## src/rtl/shift_unit_pipe.sv

```systemverilog
// Pipelined barrel shifter with rotate modes, status flags, valid/ready backpressure
// and a pass-through tag. The shift amount bits are applied across STAGES register stages.
module shift_unit_pipe #(
  parameter int unsigned WIDTH  = 32,
  parameter int unsigned STAGES = 2,
  parameter int unsigned TAGW   = 4,
  localparam int unsigned SHW   = $clog2(WIDTH)
) (
  input  logic             clock,
  input  logic             reset,
  input  logic             in_valid,
  output logic             in_ready,
  input  logic [WIDTH-1:0] in_data,
  input  logic [SHW-1:0]   in_amt,
  input  logic [2:0]       in_op,
  input  logic [TAGW-1:0]  in_tag,
  output logic             out_valid,
  input  logic             out_ready,
  output logic [WIDTH-1:0] out_data,
  output logic             out_carry,
  output logic             out_zero,
  output logic             out_ovf,
  output logic             out_illegal,
  output logic [TAGW-1:0]  out_tag
);

  localparam logic [2:0] OP_SLL = 3'b000;
  localparam logic [2:0] OP_SLA = 3'b001;
  localparam logic [2:0] OP_SRL = 3'b010;
  localparam logic [2:0] OP_SRA = 3'b011;
  localparam logic [2:0] OP_ROL = 3'b100;
  localparam logic [2:0] OP_ROR = 3'b101;

  typedef struct packed {
    logic [WIDTH-1:0] data;
    logic [SHW-1:0]   amt;
    logic [2:0]       op;
    logic [TAGW-1:0]  tag;
    logic             sign;
    logic             carry;
    logic             ovf;
    logic             illegal;
    logic             zero;
  } stage_t;

  stage_t              stage_q [STAGES];
  stage_t              stage_d [STAGES];
  stage_t              feed_c  [STAGES];
  stage_t              entry_c;
  logic [STAGES-1:0]   valid_q;
  logic [STAGES-1:0]   valid_d;
  logic [STAGES-1:0]   vchain_c;
  logic [STAGES:0]     take_c;
  logic [WIDTH-1:0]    shl_c;
  logic [SHW-1:0]      lidx_c;
  logic [SHW-1:0]      ridx_c;

  // Applies the amount bits owned by stage s; the last stage also restores the SLA sign and sets zero.
  function automatic stage_t step(input stage_t p, input int unsigned s);
    stage_t r;
    r = p;
    for (int unsigned b = 0; b < SHW; b++) begin
      if (((b * STAGES) / SHW) == s && r.amt[b] && !r.illegal) begin
        case (r.op)
          OP_SLL, OP_SLA: r.data = r.data << (32'd1 << b);
          OP_SRL:         r.data = r.data >> (32'd1 << b);
          OP_SRA:         r.data = WIDTH'($signed(r.data) >>> (32'd1 << b));
          OP_ROL:         r.data = (r.data << (32'd1 << b)) | (r.data >> (WIDTH - (32'd1 << b)));
          OP_ROR:         r.data = (r.data >> (32'd1 << b)) | (r.data << (WIDTH - (32'd1 << b)));
          default:        r.data = r.data;
        endcase
      end
    end
    if (s == STAGES - 1) begin
      if (r.op == OP_SLA && !r.illegal) r.data[WIDTH-1] = r.sign;
      r.zero = (r.data == '0);
    end
    return r;
  endfunction

  // Carry and overflow depend only on the original operand, so they are resolved on entry.
  always_comb begin
    shl_c         = in_data << in_amt;
    lidx_c        = SHW'(WIDTH - 32'(in_amt));
    ridx_c        = in_amt - SHW'(1);
    entry_c       = '0;
    entry_c.data  = in_data;
    entry_c.amt   = in_amt;
    entry_c.op    = in_op;
    entry_c.tag   = in_tag;
    entry_c.sign  = in_data[WIDTH-1];
    entry_c.illegal = in_op[2] & in_op[1];
    if (in_amt != '0) begin
      case (in_op)
        OP_SLL, OP_SLA, OP_ROL: entry_c.carry = in_data[lidx_c];
        OP_SRL, OP_SRA, OP_ROR: entry_c.carry = in_data[ridx_c];
        default:                entry_c.carry = 1'b0;
      endcase
    end
    entry_c.ovf = (in_op == OP_SLA) && (WIDTH'($signed(shl_c) >>> in_amt) != in_data);
  end

  // A stage can take new content when it is empty or its content is leaving.
  always_comb begin
    take_c         = '0;
    take_c[STAGES] = out_ready;
    for (int s = int'(STAGES) - 1; s >= 0; s--) begin
      take_c[s] = ~valid_q[s] | take_c[s+1];
    end
    vchain_c = STAGES'({valid_q, in_valid});
    valid_d  = valid_q;
    for (int s = 0; s < int'(STAGES); s++) begin
      if (take_c[s]) valid_d[s] = vchain_c[s];
    end
  end

  always_comb begin
    feed_c[0] = entry_c;
    for (int s = 1; s < int'(STAGES); s++) begin
      feed_c[s] = stage_q[s-1];
    end
  end

  always_comb begin
    for (int s = 0; s < int'(STAGES); s++) begin
      stage_d[s] = stage_q[s];
      if (take_c[s] && vchain_c[s]) stage_d[s] = step(feed_c[s], 32'(s));
    end
  end

  always_ff @(posedge clock) begin
    if (reset) begin
      valid_q <= '0;
      for (int s = 0; s < int'(STAGES); s++) begin
        stage_q[s] <= '0;
      end
    end else begin
      valid_q <= valid_d;
      stage_q <= stage_d;
    end
  end

  assign in_ready    = take_c[0];
  assign out_valid   = valid_q[STAGES-1];
  assign out_data    = stage_q[STAGES-1].data;
  assign out_carry   = stage_q[STAGES-1].carry;
  assign out_zero    = stage_q[STAGES-1].zero;
  assign out_ovf     = stage_q[STAGES-1].ovf;
  assign out_illegal = stage_q[STAGES-1].illegal;
  assign out_tag     = stage_q[STAGES-1].tag;

endmodule

```

## config.mk

```make
export PLATFORM = asap7
export DESIGN_NAME = shift_unit_pipe
export DESIGN_NICKNAME = d
export VERILOG_FILES = /design/src/rtl/shift_unit_pipe.sv
export SDC_FILE = /design/constraint.sdc
export NUM_CORES = 1
export LEC_CHECK = 0
export ABC_AREA = 0
export ABC_CLOCK_PERIOD_IN_PS = 1275
export BUFFER_PORTS_ARGS = -buffer_cell BUFx2_ASAP7_75t_R
export CELL_PAD_IN_SITES_DETAIL_PLACEMENT = 2
export CELL_PAD_IN_SITES_GLOBAL_PLACEMENT = 2
export CORE_ASPECT_RATIO = 0.8
export CORE_MARGIN = 3
export CORE_UTILIZATION = 43
export CORNER = TC
export DETAILED_ROUTE_END_ITERATION = 12
export GPL_TIMING_DRIVEN = 0
export PLACE_DENSITY = 0.88
export RECOVER_POWER = 25
export SYNTH_ARGS = -nofsm -noshare
export SYNTH_HDL_FRONTEND = slang
export SYNTH_SLANG_ARGS = --single-unit
```

## constraint.sdc

```tcl
# times in ps, capacitances in fF
create_clock -name clock -period 1275 [get_ports clock]
set_input_delay 318.75 -clock clock [delete_from_list [all_inputs] [get_ports clock]]
set_output_delay 318.75 -clock clock [all_outputs]
set_load 10 [all_outputs]
```

==> impl_metrics.env, run 1 <==
export IMPL_switching_share_pct=42.4
export IMPL_synth_seq_area_share_pct=13.8
export IMPL_fmax_ghz=1.20
export IMPL_numCtsBuffers=9
export IMPL_tns_ps=0
export IMPL_crit_required_ps=1327
export IMPL_wire_per_inst_um=3.94
export IMPL_top_usage_layer="M2"
export IMPL_hold_violations=0
export IMPL_seqPwrFrac_pct=24.7
export IMPL_dp_hpwl_mm=6.17
export IMPL_worstSetupEndpointType="flip-flop"
export IMPL_use_m3_pct=21.4
export IMPL_core_area_um2=417
export IMPL_drive_gt1_share_pct=47.3
export IMPL_clk_path_buf_depth=2
export IMPL_dieArea_um2=713
export IMPL_async_flop_share_pct=0
export IMPL_antenna_diode_count=0
export IMPL_post_route_period_util_pct=65.2
export IMPL_hp_start="out_data[15]"
export IMPL_r2r_cells=13
export IMPL_r2r_start="feed_c[10]"
export IMPL_drt_pass1_iter_count=4
export IMPL_die_height_um=24.5
export IMPL_ys_warn_count=1
export IMPL_synth_cell_types=46
export IMPL_p_per_area_nw_per_um2=1950
export IMPL_maxSlewHeadroom_pct=63.2
export IMPL_grt_max_degree=17
export IMPL_intPower_uw=221
export IMPL_initial_utilization_pct=44.1
export IMPL_rsz0062_at_grt="no"
export IMPL_clkPwrFrac_pct=18.0
export IMPL_fp_row_count=67
export IMPL_clk_pin_slew_ps=20
export IMPL_area_growth_pct=6.80
export IMPL_grt_pass1_wl_mm=10.6
export IMPL_leakagePower_uw=0.162
export IMPL_grt_use_m2_pct=28.9
export IMPL_cts_root_buf="BUFx8"
export IMPL_tritoncts="done"
export IMPL_cap_violations=0
export IMPL_worstMarginPinSlew_ps=118
export IMPL_globalplace_congestion=0.683
export IMPL_vias=18800
export IMPL_drt_total_wl_mm=7.55
export IMPL_max_vdd_ir_drop_v=0.000958
export IMPL_syn_nets=1739
export IMPL_hp_class="flip-flop to flip-flop"
export IMPL_io_buffer_count=76
export IMPL_p_sw_uw=162
export IMPL_pin_count=90
export IMPL_min_period_ps=831
export IMPL_drv_slew=0
export IMPL_r2r_setup_slack_ps=793
export IMPL_drtIter0Drc=534
export IMPL_cp_max_fo=7
export IMPL_syn_inst=1691
export IMPL_drc=0
export IMPL_clock_skew_ps=4.01
export IMPL_nNetsFinal=1826
export IMPL_final_setup_viol_count=0
export IMPL_p_total_uw=383
export IMPL_ys_flop_type="DFFHQNx1"
export IMPL_holdBufCountCts=0
export IMPL_ys_seq_elements=87
export IMPL_grt_pass1_vias=16500
export IMPL_cp_endpoint="feed_c[2]"
export IMPL_grt_overflow_total=0
export IMPL_cts_resized=0
export IMPL_viasPerCell=9.79
export IMPL_clock_sinks=87
export IMPL_r2r_end="out_zero"
export IMPL_cts_setup_buffers=0
export IMPL_critPathKind="primary input to flip-flop"
export IMPL_syn_area_per_cell_um2=0.109
export IMPL_worstSetupStartpoint="in_data[4]"
export IMPL_grtUsageTotal_pct=12.1
export IMPL_cp_data_arrival_time_ps=883
export IMPL_critPathLaunchType="primary input"
export IMPL_ctsHtreeMaxLevel=3
export IMPL_clk_latency_ps=58
export IMPL_use_m4_pct=7.37
export IMPL_syn_cell_area_um2=184
export IMPL_pwr_share_comb_pct=57.3
export IMPL_status="complete, no violations"
export IMPL_postRouteAntennaNets=0
export IMPL_dieWidth_um=29.1
[cell families after synthesis]
logic type / share of synthesized area [%]
xor gates and xnor gates: 1.67
DFF: 13.8
and+or+nand+nor: 27.8
AOI/OAI and AO/OA: 47.8
buffers and inverters: 8.91
[critical path, stage by stage]
cell and delay [ps]:
BUFx2 32, INVx1 50, AOI211x1 38, AOI221x1 52
AO32x1 50, AO21x1 33, AO22x1 46, OA211x2 38
NOR3x1 16, AO221x1 32, OR5x1 44, OR5x1 49
OR5x1 52, OA31x2 26
[power by group through the flow]
stage / sequential, µW / combinational, µW / clock [µW]
4_1_cts: 94.7 / 215 / 68.7
3_5_place_dp: 97.5 / 215 / 0
2_1_floorplan: 95.9 / 176 / 0
5_1_grt: 94.9 / 225 / 71.3
3_3_place_gp: 97.3 / 211 / 0
6_report: 94.7 / 220 / 68.8
[metal layers]
metal,vias up,wire length [µm]
M1,6422,-
M2,10400,2790
M3,1826,3130
M4,126,1510
M5,22,94
M6,0,20
M7,-,0
[area by class of cell]
cell class | instances | area (µm²)
inverter | 89 | 3.92
fill | 2970 | 221
sequential | 87 | 25.4
buffer | 159 | 12.5
clock inverter | 5 | 0.977
clock buffer | 11 | 2.08
tap | 134 | 3.91
multi-input combinational | 1356 | 142
timing repair buffer | 76 | 5.54
[cells in the mapped netlist, types with 38 or more instances]
cell type / count / share of area, %
AND2x2: 170 / 8.1
AND3x1: 40 / 1.9
AO21x1: 240 / 11
AOI21x1: 38 / 2.4
BUFx2: 143 / 5.7
DFFHQNx1: 87 / 14
INVx1: 87 / 2.1
NAND2x1: 161 / 7.7
OA211x2: 194 / 12
OA21x2: 87 / 4.8
OR2x2: 60 / 2.9
OR3x1: 53 / 2.5
[metrics by stage]
| step | instance area, µm² | instances | setup slack (ps) | util (%) | hold WS (ps) |
|---|---|---|---|---|---|
| floorplan | 184 | 1691 | 477 | - | 56.3 |
| global placement | 193 | 1901 | 410 | 46.3 | 58.6 |
| detailed placement | 193 | 1901 | 409 | 46.3 | 59.7 |
| CTS | 196 | 1917 | 467 | 47.1 | 60.5 |
| global route | 196 | 1917 | 447 | 47.1 | 64.1 |
| finish | 196 | 1917 | 444 | 47.1 | 61.3 |
[placed cells by master (no fill, tap or decap), types with 20 or more instances in the layout]
cell type	count
AOI22x1	20
OA22x2	32
AO32x1	25
OR2x2	60
OA21x2	87
NOR2x1	32
AND2x2	170
DFFHQNx1	87
INVx1	87
BUFx2	220
AO21x1	240
OAI21x1	24
AO221x1	25
AND3x1	40
NAND2x1	161
OR3x1	53
OA211x2	194
AOI21x1	38
AO22x1	25
[state kept, by name (all words and copies together) (netlist names)]
register     count
feed_c          45
out_tag          4
out_illegal      1
valid_q          2
out_data        32
out_carry        1
out_zero         1
out_ovf          1
[how the worst min path moves through the flow]
| stage | end | slack, ps | depth (start not counted) |
|---|---|---|---|
| global placement | out_data[15] | 59 | 1 |
| floorplan | out_data[15] | 56 | 1 |
| finish | out_data[15] | 61 | 1 |
| CTS | out_data[15] | 61 | 1 |
| detailed placement | out_data[15] | 60 | 1 |
| global route | out_data[15] | 64 | 1 |
Note: power is estimated with default switching activity, not from simulation.
==> run 2, diff against run 1 <==
Settings changed: ABC_AREA 0 to 1, ABC_CLOCK_PERIOD_IN_PS 1275 to 810, CORE_UTILIZATION 43 to 40, PLACE_DENSITY 0.88 to 0.82.
Clock period 1275 ps to 810 ps, I/O delays scaled along.
==> impl_metrics.env, run 2 <==
export IMPL_status="complete, no violations"
export IMPL_max_vdd_ir_drop_v=0.00142
export IMPL_viasPerCell=9.24
export IMPL_yosysMostFrequentCell="AOI21x1"
export IMPL_tritoncts="done"
export IMPL_postRouteAntennaNets=0
export IMPL_yosysTopAreaCell="AOI21x1"
export IMPL_hold_violations=0
export IMPL_synthTopCellsByArea="AOI21x1, OAI21x1, DFFHQNx1"
export IMPL_ys_warn_count=1
export IMPL_cp_data_arrival_time_ps=708
export IMPL_hp_class="flip-flop to flip-flop"
export IMPL_clk_pin_slew_ps=18
export IMPL_layout_commonest_cell="AOI21x1"
export IMPL_crit_path_max_incr_delay_ps=59
export IMPL_r2r_start="feed_c[10]"
export IMPL_fp_row_count=79
export IMPL_final_setup_viol_count=0
export IMPL_grt_max_degree=15
export IMPL_synthAdderAreaFrac_pct=0
export IMPL_clk_latency_ps=58
export IMPL_drt_total_wl_mm=9.80
export IMPL_clock_sinks=87
export IMPL_drv_slew=0
export IMPL_critPathKind="primary input to flip-flop"
export IMPL_nNetsFinal=2328
export IMPL_r2r_setup_slack_ps=349
export IMPL_initial_utilization_pct=40.9
export IMPL_critPathMostFrequentCell="OAI21x1"
export IMPL_antenna_diode_count=0
export IMPL_dieArea_um2=922
export IMPL_syn_area_per_cell_um2=0.107
export IMPL_grt_pass1_vias=20300
export IMPL_r2r_cells=13
export IMPL_crit_path_cell_trace="BUFx3, BUFx4f, NOR2x1, INVx2, OAI21x1, OAI21x1, AOI21x1, INVx1, AOI21x1, OAI21x1, AOI21x1, INVx1, NAND2x1, OAI21x1, NAND2x1, NOR2x1, NAND2x1, NOR2x1, NAND2x1, OAI21x1, AOI21x1"
export IMPL_synth_cell_types=43
export IMPL_cp_max_fo=10
export IMPL_clk_path_buf_depth=2
export IMPL_ys_seq_elements=87
export IMPL_design_area_um2=250
export IMPL_final_cell_mix="AOI21x1, OAI21x1, INVx1"
export IMPL_crit_required_ps=852
export IMPL_drt_pass1_iter_count=4
export IMPL_critPathLaunchType="primary input"
export IMPL_largest_reg_flops=45
export IMPL_synth_xor_area_share_pct=0.683
export IMPL_cap_violations=0
export IMPL_cts_resized=0
export IMPL_ctsHtreeMaxLevel=3
export IMPL_dieWidth_um=33.2
export IMPL_grt_pass1_wl_mm=13.7
export IMPL_die_height_um=27.8
export IMPL_post_route_period_util_pct=82.2
export IMPL_synth_seq_area_share_pct=10.7
export IMPL_fmax_ghz=1.50
export IMPL_grtUsageTotal_pct=12.2
export IMPL_globalplace_congestion=0.657
export IMPL_syn_inst=2205
export IMPL_worstSetupEndpointType="flip-flop"
export IMPL_synth_comb_area_leader="compound AO/OA/AOI/OAI gates"
export IMPL_ys_flop_type="DFFHQNx1"
export IMPL_worstMarginPinSlew_ps=137
export IMPL_numCtsBuffers=9
export IMPL_fill_cells=4023
export IMPL_core_area_um2=579
export IMPL_syn_nets=2253
export IMPL_dp_hpwl_mm=8.13
export IMPL_tns_ps=0
export IMPL_min_period_ps=665
export IMPL_slowest_stage="NOR2x1"
export IMPL_cts_setup_buffers=0
export IMPL_maxSlewHeadroom_pct=57.2
export IMPL_leakagePower_uw=0.195
export IMPL_holdPathEnd="feed_c[16]"
export IMPL_clock_skew_ps=4.12
export IMPL_area_growth_pct=5.47
export IMPL_whs_path_depth=1
export IMPL_wire_per_inst_um=3.95
export IMPL_holdBufCountCts=0
export IMPL_synth_compound_area_share_pct=58.3
export IMPL_hp_start="feed_c[16]"
export IMPL_drc=0
export IMPL_async_flop_share_pct=0
export IMPL_vias=22900
export IMPL_post_dp_cell_area_um2=247
export IMPL_io_buffer_count=64
export IMPL_cts_root_buf="BUFx8"
export IMPL_rsz0062_at_grt="no"
export IMPL_yosys_top_cells_count="AOI21x1, OAI21x1, INVx1, NAND2x1, AO21x1"
export IMPL_drive_gt1_share_pct=23.0
export IMPL_syn_cell_area_um2=237
export IMPL_p_per_area_nw_per_um2=2650
export IMPL_drtIter0Drc=424
export IMPL_r2r_end="out_zero"
export IMPL_yosys_area_share_simple_pct=18.5
export IMPL_grt_overflow_total=0
export IMPL_pin_count=90
export IMPL_synth_top_area_share_pct=19.3
[run 2: cell count changes in the layout (fill, tap and decap cells not counted), sizes merged, moves of 43 or more]
cell	previous run	this run
AOI21	38	392
OAI21	24	341
OA211	194	11
INV	92	241
AND2	170	47
NOR2	32	128
OR2	60	5
OA21	87	140
AO21	241	191
NAND2	162	206
OR3	53	10
[run 2: logic make-up after synthesis]
group           after synthesis
compound gates             1213
simple gates                461
buf+inv                     434
flops                        87
xor+xnor                     10
[run 2: how the worst max path moves through the flow]
stage	start	endpoint	slack, ps	cells past startpoint
global route	in_amt[3]	feed_c[2]	139	21
floorplan	in_amt[1]	feed_c[2]	187	20
detailed placement	in_amt[3]	feed_c[2]	93	21
global placement	in_amt[3]	feed_c[2]	99	21
CTS	in_amt[3]	feed_c[2]	157	21
finish	in_amt[3]	feed_c[2]	145	21
[run 2: worst max-delay path: cells and delay by family]
kind | cells | cell delay (ps)
AND/OR/NAND/NOR | 7 | 155
buffers and inverters | 5 | 136
AO/OA/AOI/OAI | 9 | 202
[run 2: report_power, final]
group          total, µW  switching [µW]  internal [µW]
clock network        105            48.8           56.6
logic                407             268            139
registers            149            8.76            140
[run 2: stage by stage]
stage	utilization, %	std cells	setup slack (ps)	power [µW]	hold WS, ps
after global placement	42.7	2467	99.3	547	52.9
after CTS	43.1	2482	157	655	53.1
after floorplan	-	2205	187	478	51.0
final	43.1	2482	145	661	53.3
after global routing	43.1	2482	139	678	54.7
after detailed placement	42.7	2467	93.4	552	53.1
[run 2: cell type report]
| class | instances | area, µm² | share of cell area (%) |
|---|---|---|---|
| inverters | 238 | 10.7 | 4.27 |
| plain buffers | 196 | 17.2 | 6.90 |
| clock buffers | 12 | 2.25 | 0.899 |
| well taps | 198 | 5.77 | 2.31 |
| repair buffers | 64 | 4.67 | 1.87 |
| clock inverters | 3 | 0.277 | 0.111 |
| multi-input cells | 1684 | 184 | 73.5 |
| flip-flops and latches | 87 | 25.4 | 10.2 |
[run 2: per-layer routing]
metal | GRT usage, % | vias to the layer above | routed length (µm)
M7 | 0 | - | 0
M5 | 1.41 | 2 | 190
M3 | 21.8 | 1843 | 4130
M4 | 5.29 | 139 | 1600
M2 | 31.0 | 13100 | 3870
M6 | 0 | 0 | 0
M1 | - | 7844 | -
==> run 3, diff against run 2 <==
Settings changed: ABC_CLOCK_PERIOD_IN_PS 810 to 610, CORE_UTILIZATION 40 to 36, PLACE_DENSITY 0.82 to 0.78.
Clock period 810 ps to 610 ps, I/O delays scaled along.
==> impl_metrics.env, run 3 (synthesized netlist as in run 2, its figures left out) <==
export IMPL_hold_slack_ps=53.3
export IMPL_dr_wl_m4_mm=1.40
export IMPL_hp_start="feed_c[15]"
export IMPL_cap_violations=0
export IMPL_hold_violations=0
export IMPL_cts_root_buf="BUFx8"
export IMPL_layout_commonest_cell="AOI21x1"
export IMPL_post_route_period_util_pct=96.4
export IMPL_fmax_ghz=1.70
export IMPL_die_height_um=28.9
export IMPL_clk_path_buf_depth=2
export IMPL_multi_input_area_um2=184
export IMPL_maxSlewHeadroom_pct=63.3
export IMPL_final_cell_mix="AOI21x1, OAI21x1, INVx1"
export IMPL_critPathKind="primary input to flip-flop"
export IMPL_drtIter0Drc=393
export IMPL_wl_m2_mm=4.01
export IMPL_max_vdd_ir_drop_v=0.00134
export IMPL_globalplace_congestion=0.656
export IMPL_critPathLaunchType="primary input"
export IMPL_grt_pass1_wl_mm=13.8
export IMPL_cp_max_fo=10
export IMPL_tritoncts="done"
export IMPL_r2r_start="feed_c[10]"
export IMPL_area_growth_pct=5.79
export IMPL_clock_skew_ps=4.56
export IMPL_pin_count=90
export IMPL_drc=0
export IMPL_tns_ps=0
export IMPL_fill_cells=4257
export IMPL_grt_overflow_total=0
export IMPL_largest_reg_flops=45
export IMPL_drv_slew=0
export IMPL_min_period_ps=588
export IMPL_clock_sinks=87
export IMPL_wire_per_inst_um=3.96
export IMPL_seq_area_um2=25.4
export IMPL_nNetsFinal=2328
export IMPL_final_setup_viol_count=0
export IMPL_wl_m3_mm=4.22
export IMPL_cp_data_arrival_time_ps=632
export IMPL_drt_total_wl_mm=9.88
export IMPL_core_area_um2=649
export IMPL_rsz0062_at_grt="no"
export IMPL_viasPerCell=9.16
export IMPL_clk_latency_ps=60
export IMPL_worstSetupEndpointType="flip-flop"
export IMPL_dieArea_um2=1000
export IMPL_initial_utilization_pct=36.5
export IMPL_io_buffer_count=64
export IMPL_vias=22900
export IMPL_grtUsageTotal_pct=11.4
export IMPL_worstSetupStartpoint="in_amt[0]"
export IMPL_drive_gt1_share_pct=23.1
export IMPL_antenna_diode_count=0
export IMPL_grt_max_degree=19
export IMPL_status="complete, no violations"
export IMPL_ctsHtreeMaxLevel=3
export IMPL_numCtsBuffers=9
export IMPL_clk_pin_slew_ps=21
export IMPL_hp_class="flip-flop to flip-flop"
export IMPL_dp_hpwl_mm=8.11
export IMPL_grt_pass1_vias=20400
export IMPL_postRouteAntennaNets=0
export IMPL_dieWidth_um=34.7
export IMPL_drt_pass1_iter_count=4
export IMPL_worstMarginPinSlew_ps=117
export IMPL_crit_required_ps=654
export IMPL_leakagePower_uw=0.195
export IMPL_fp_row_count=84
export IMPL_p_per_area_nw_per_um2=3490
## run 3: power by group
group	leakage [µW]	switching, µW	internal [µW]
Combinational	0.172	356	184
Clock	0.00332	77.3	59.6
Sequential	0.0196	11.2	185
Total	0.195	444	429
## run 3: metrics by stage
step	cells	setup slack, ps	instance area [µm²]	utilization [%]	power [µW]
after floorplan	2205	36.5	237	-	635
after global placement	2480	-47.7	248	38.2	728
after detailed placement	2480	-52.1	248	38.2	734
after CTS	2496	13.5	250	38.6	868
after global routing	2496	10.8	251	38.6	899
final	2496	22.2	251	38.6	873
## run 3: worst max-delay path, stage by stage
cell,delay (ps)
BUFx12f,18
BUFx12f,21
BUFx3,31
BUFx6f,30
NAND2x1,21
AOI21x1,17
OAI21x1,17
NAND2x1,23
OAI21x1,31
AOI21x1,25
OAI21x1,32
AOI21x1,18
NOR2x1,21
NOR2x1,24
INVx1,17
AOI21x1,14
OAI21x1,16
NOR2x1,16
NAND2x1,17
NOR2x1,13
NAND2x1,14
OAI21x1,14
AOI21x1,13
## run 3: path summary, 6_finish.rpt
kind	slack, ps	endpoint	depth (start not counted)
setup / recovery	22	feed_c[2]	23
hold / removal	53	feed_c[15]	1
setup reg to reg	147	out_zero	13
hold reg to reg	53	feed_c[15]	1
## run 3: metal layers
metal  GRT usage [%]  part of all wire (%)  up-vias
M5              1.75                   2.6        0
M7                 0                     0        -
M3              20.6                    43     1739
M1                 -                     -     7845
M4              4.34                    14      171
M2              29.0                    41    13100
M6                 0                     0        0
## run 3: what timing repair did
| item | 4_1_cts | 5_1_grt |
|---|---|---|
| hold endpoints to repair | 0 | 0 |
| hold buffers | 0 | 0 |
| setup buffers | 0 | 0 |
| gates resized for setup | 0 | 2 |
| endpoints found under the setup margin | 0 | 1 |
## run 3: area by class of cell
| type | instances | share of cell area [%] |
|---|---|---|
| tap | 211 | 2.46 |
| sequential | 87 | 10.1 |
| timing repair buffer | 64 | 1.86 |
| inverter | 238 | 4.27 |
| buffer | 196 | 6.88 |
| clock buffer | 9 | 0.628 |
| clock inverter | 7 | 0.500 |
| multi-input combinational | 1684 | 73.3 |
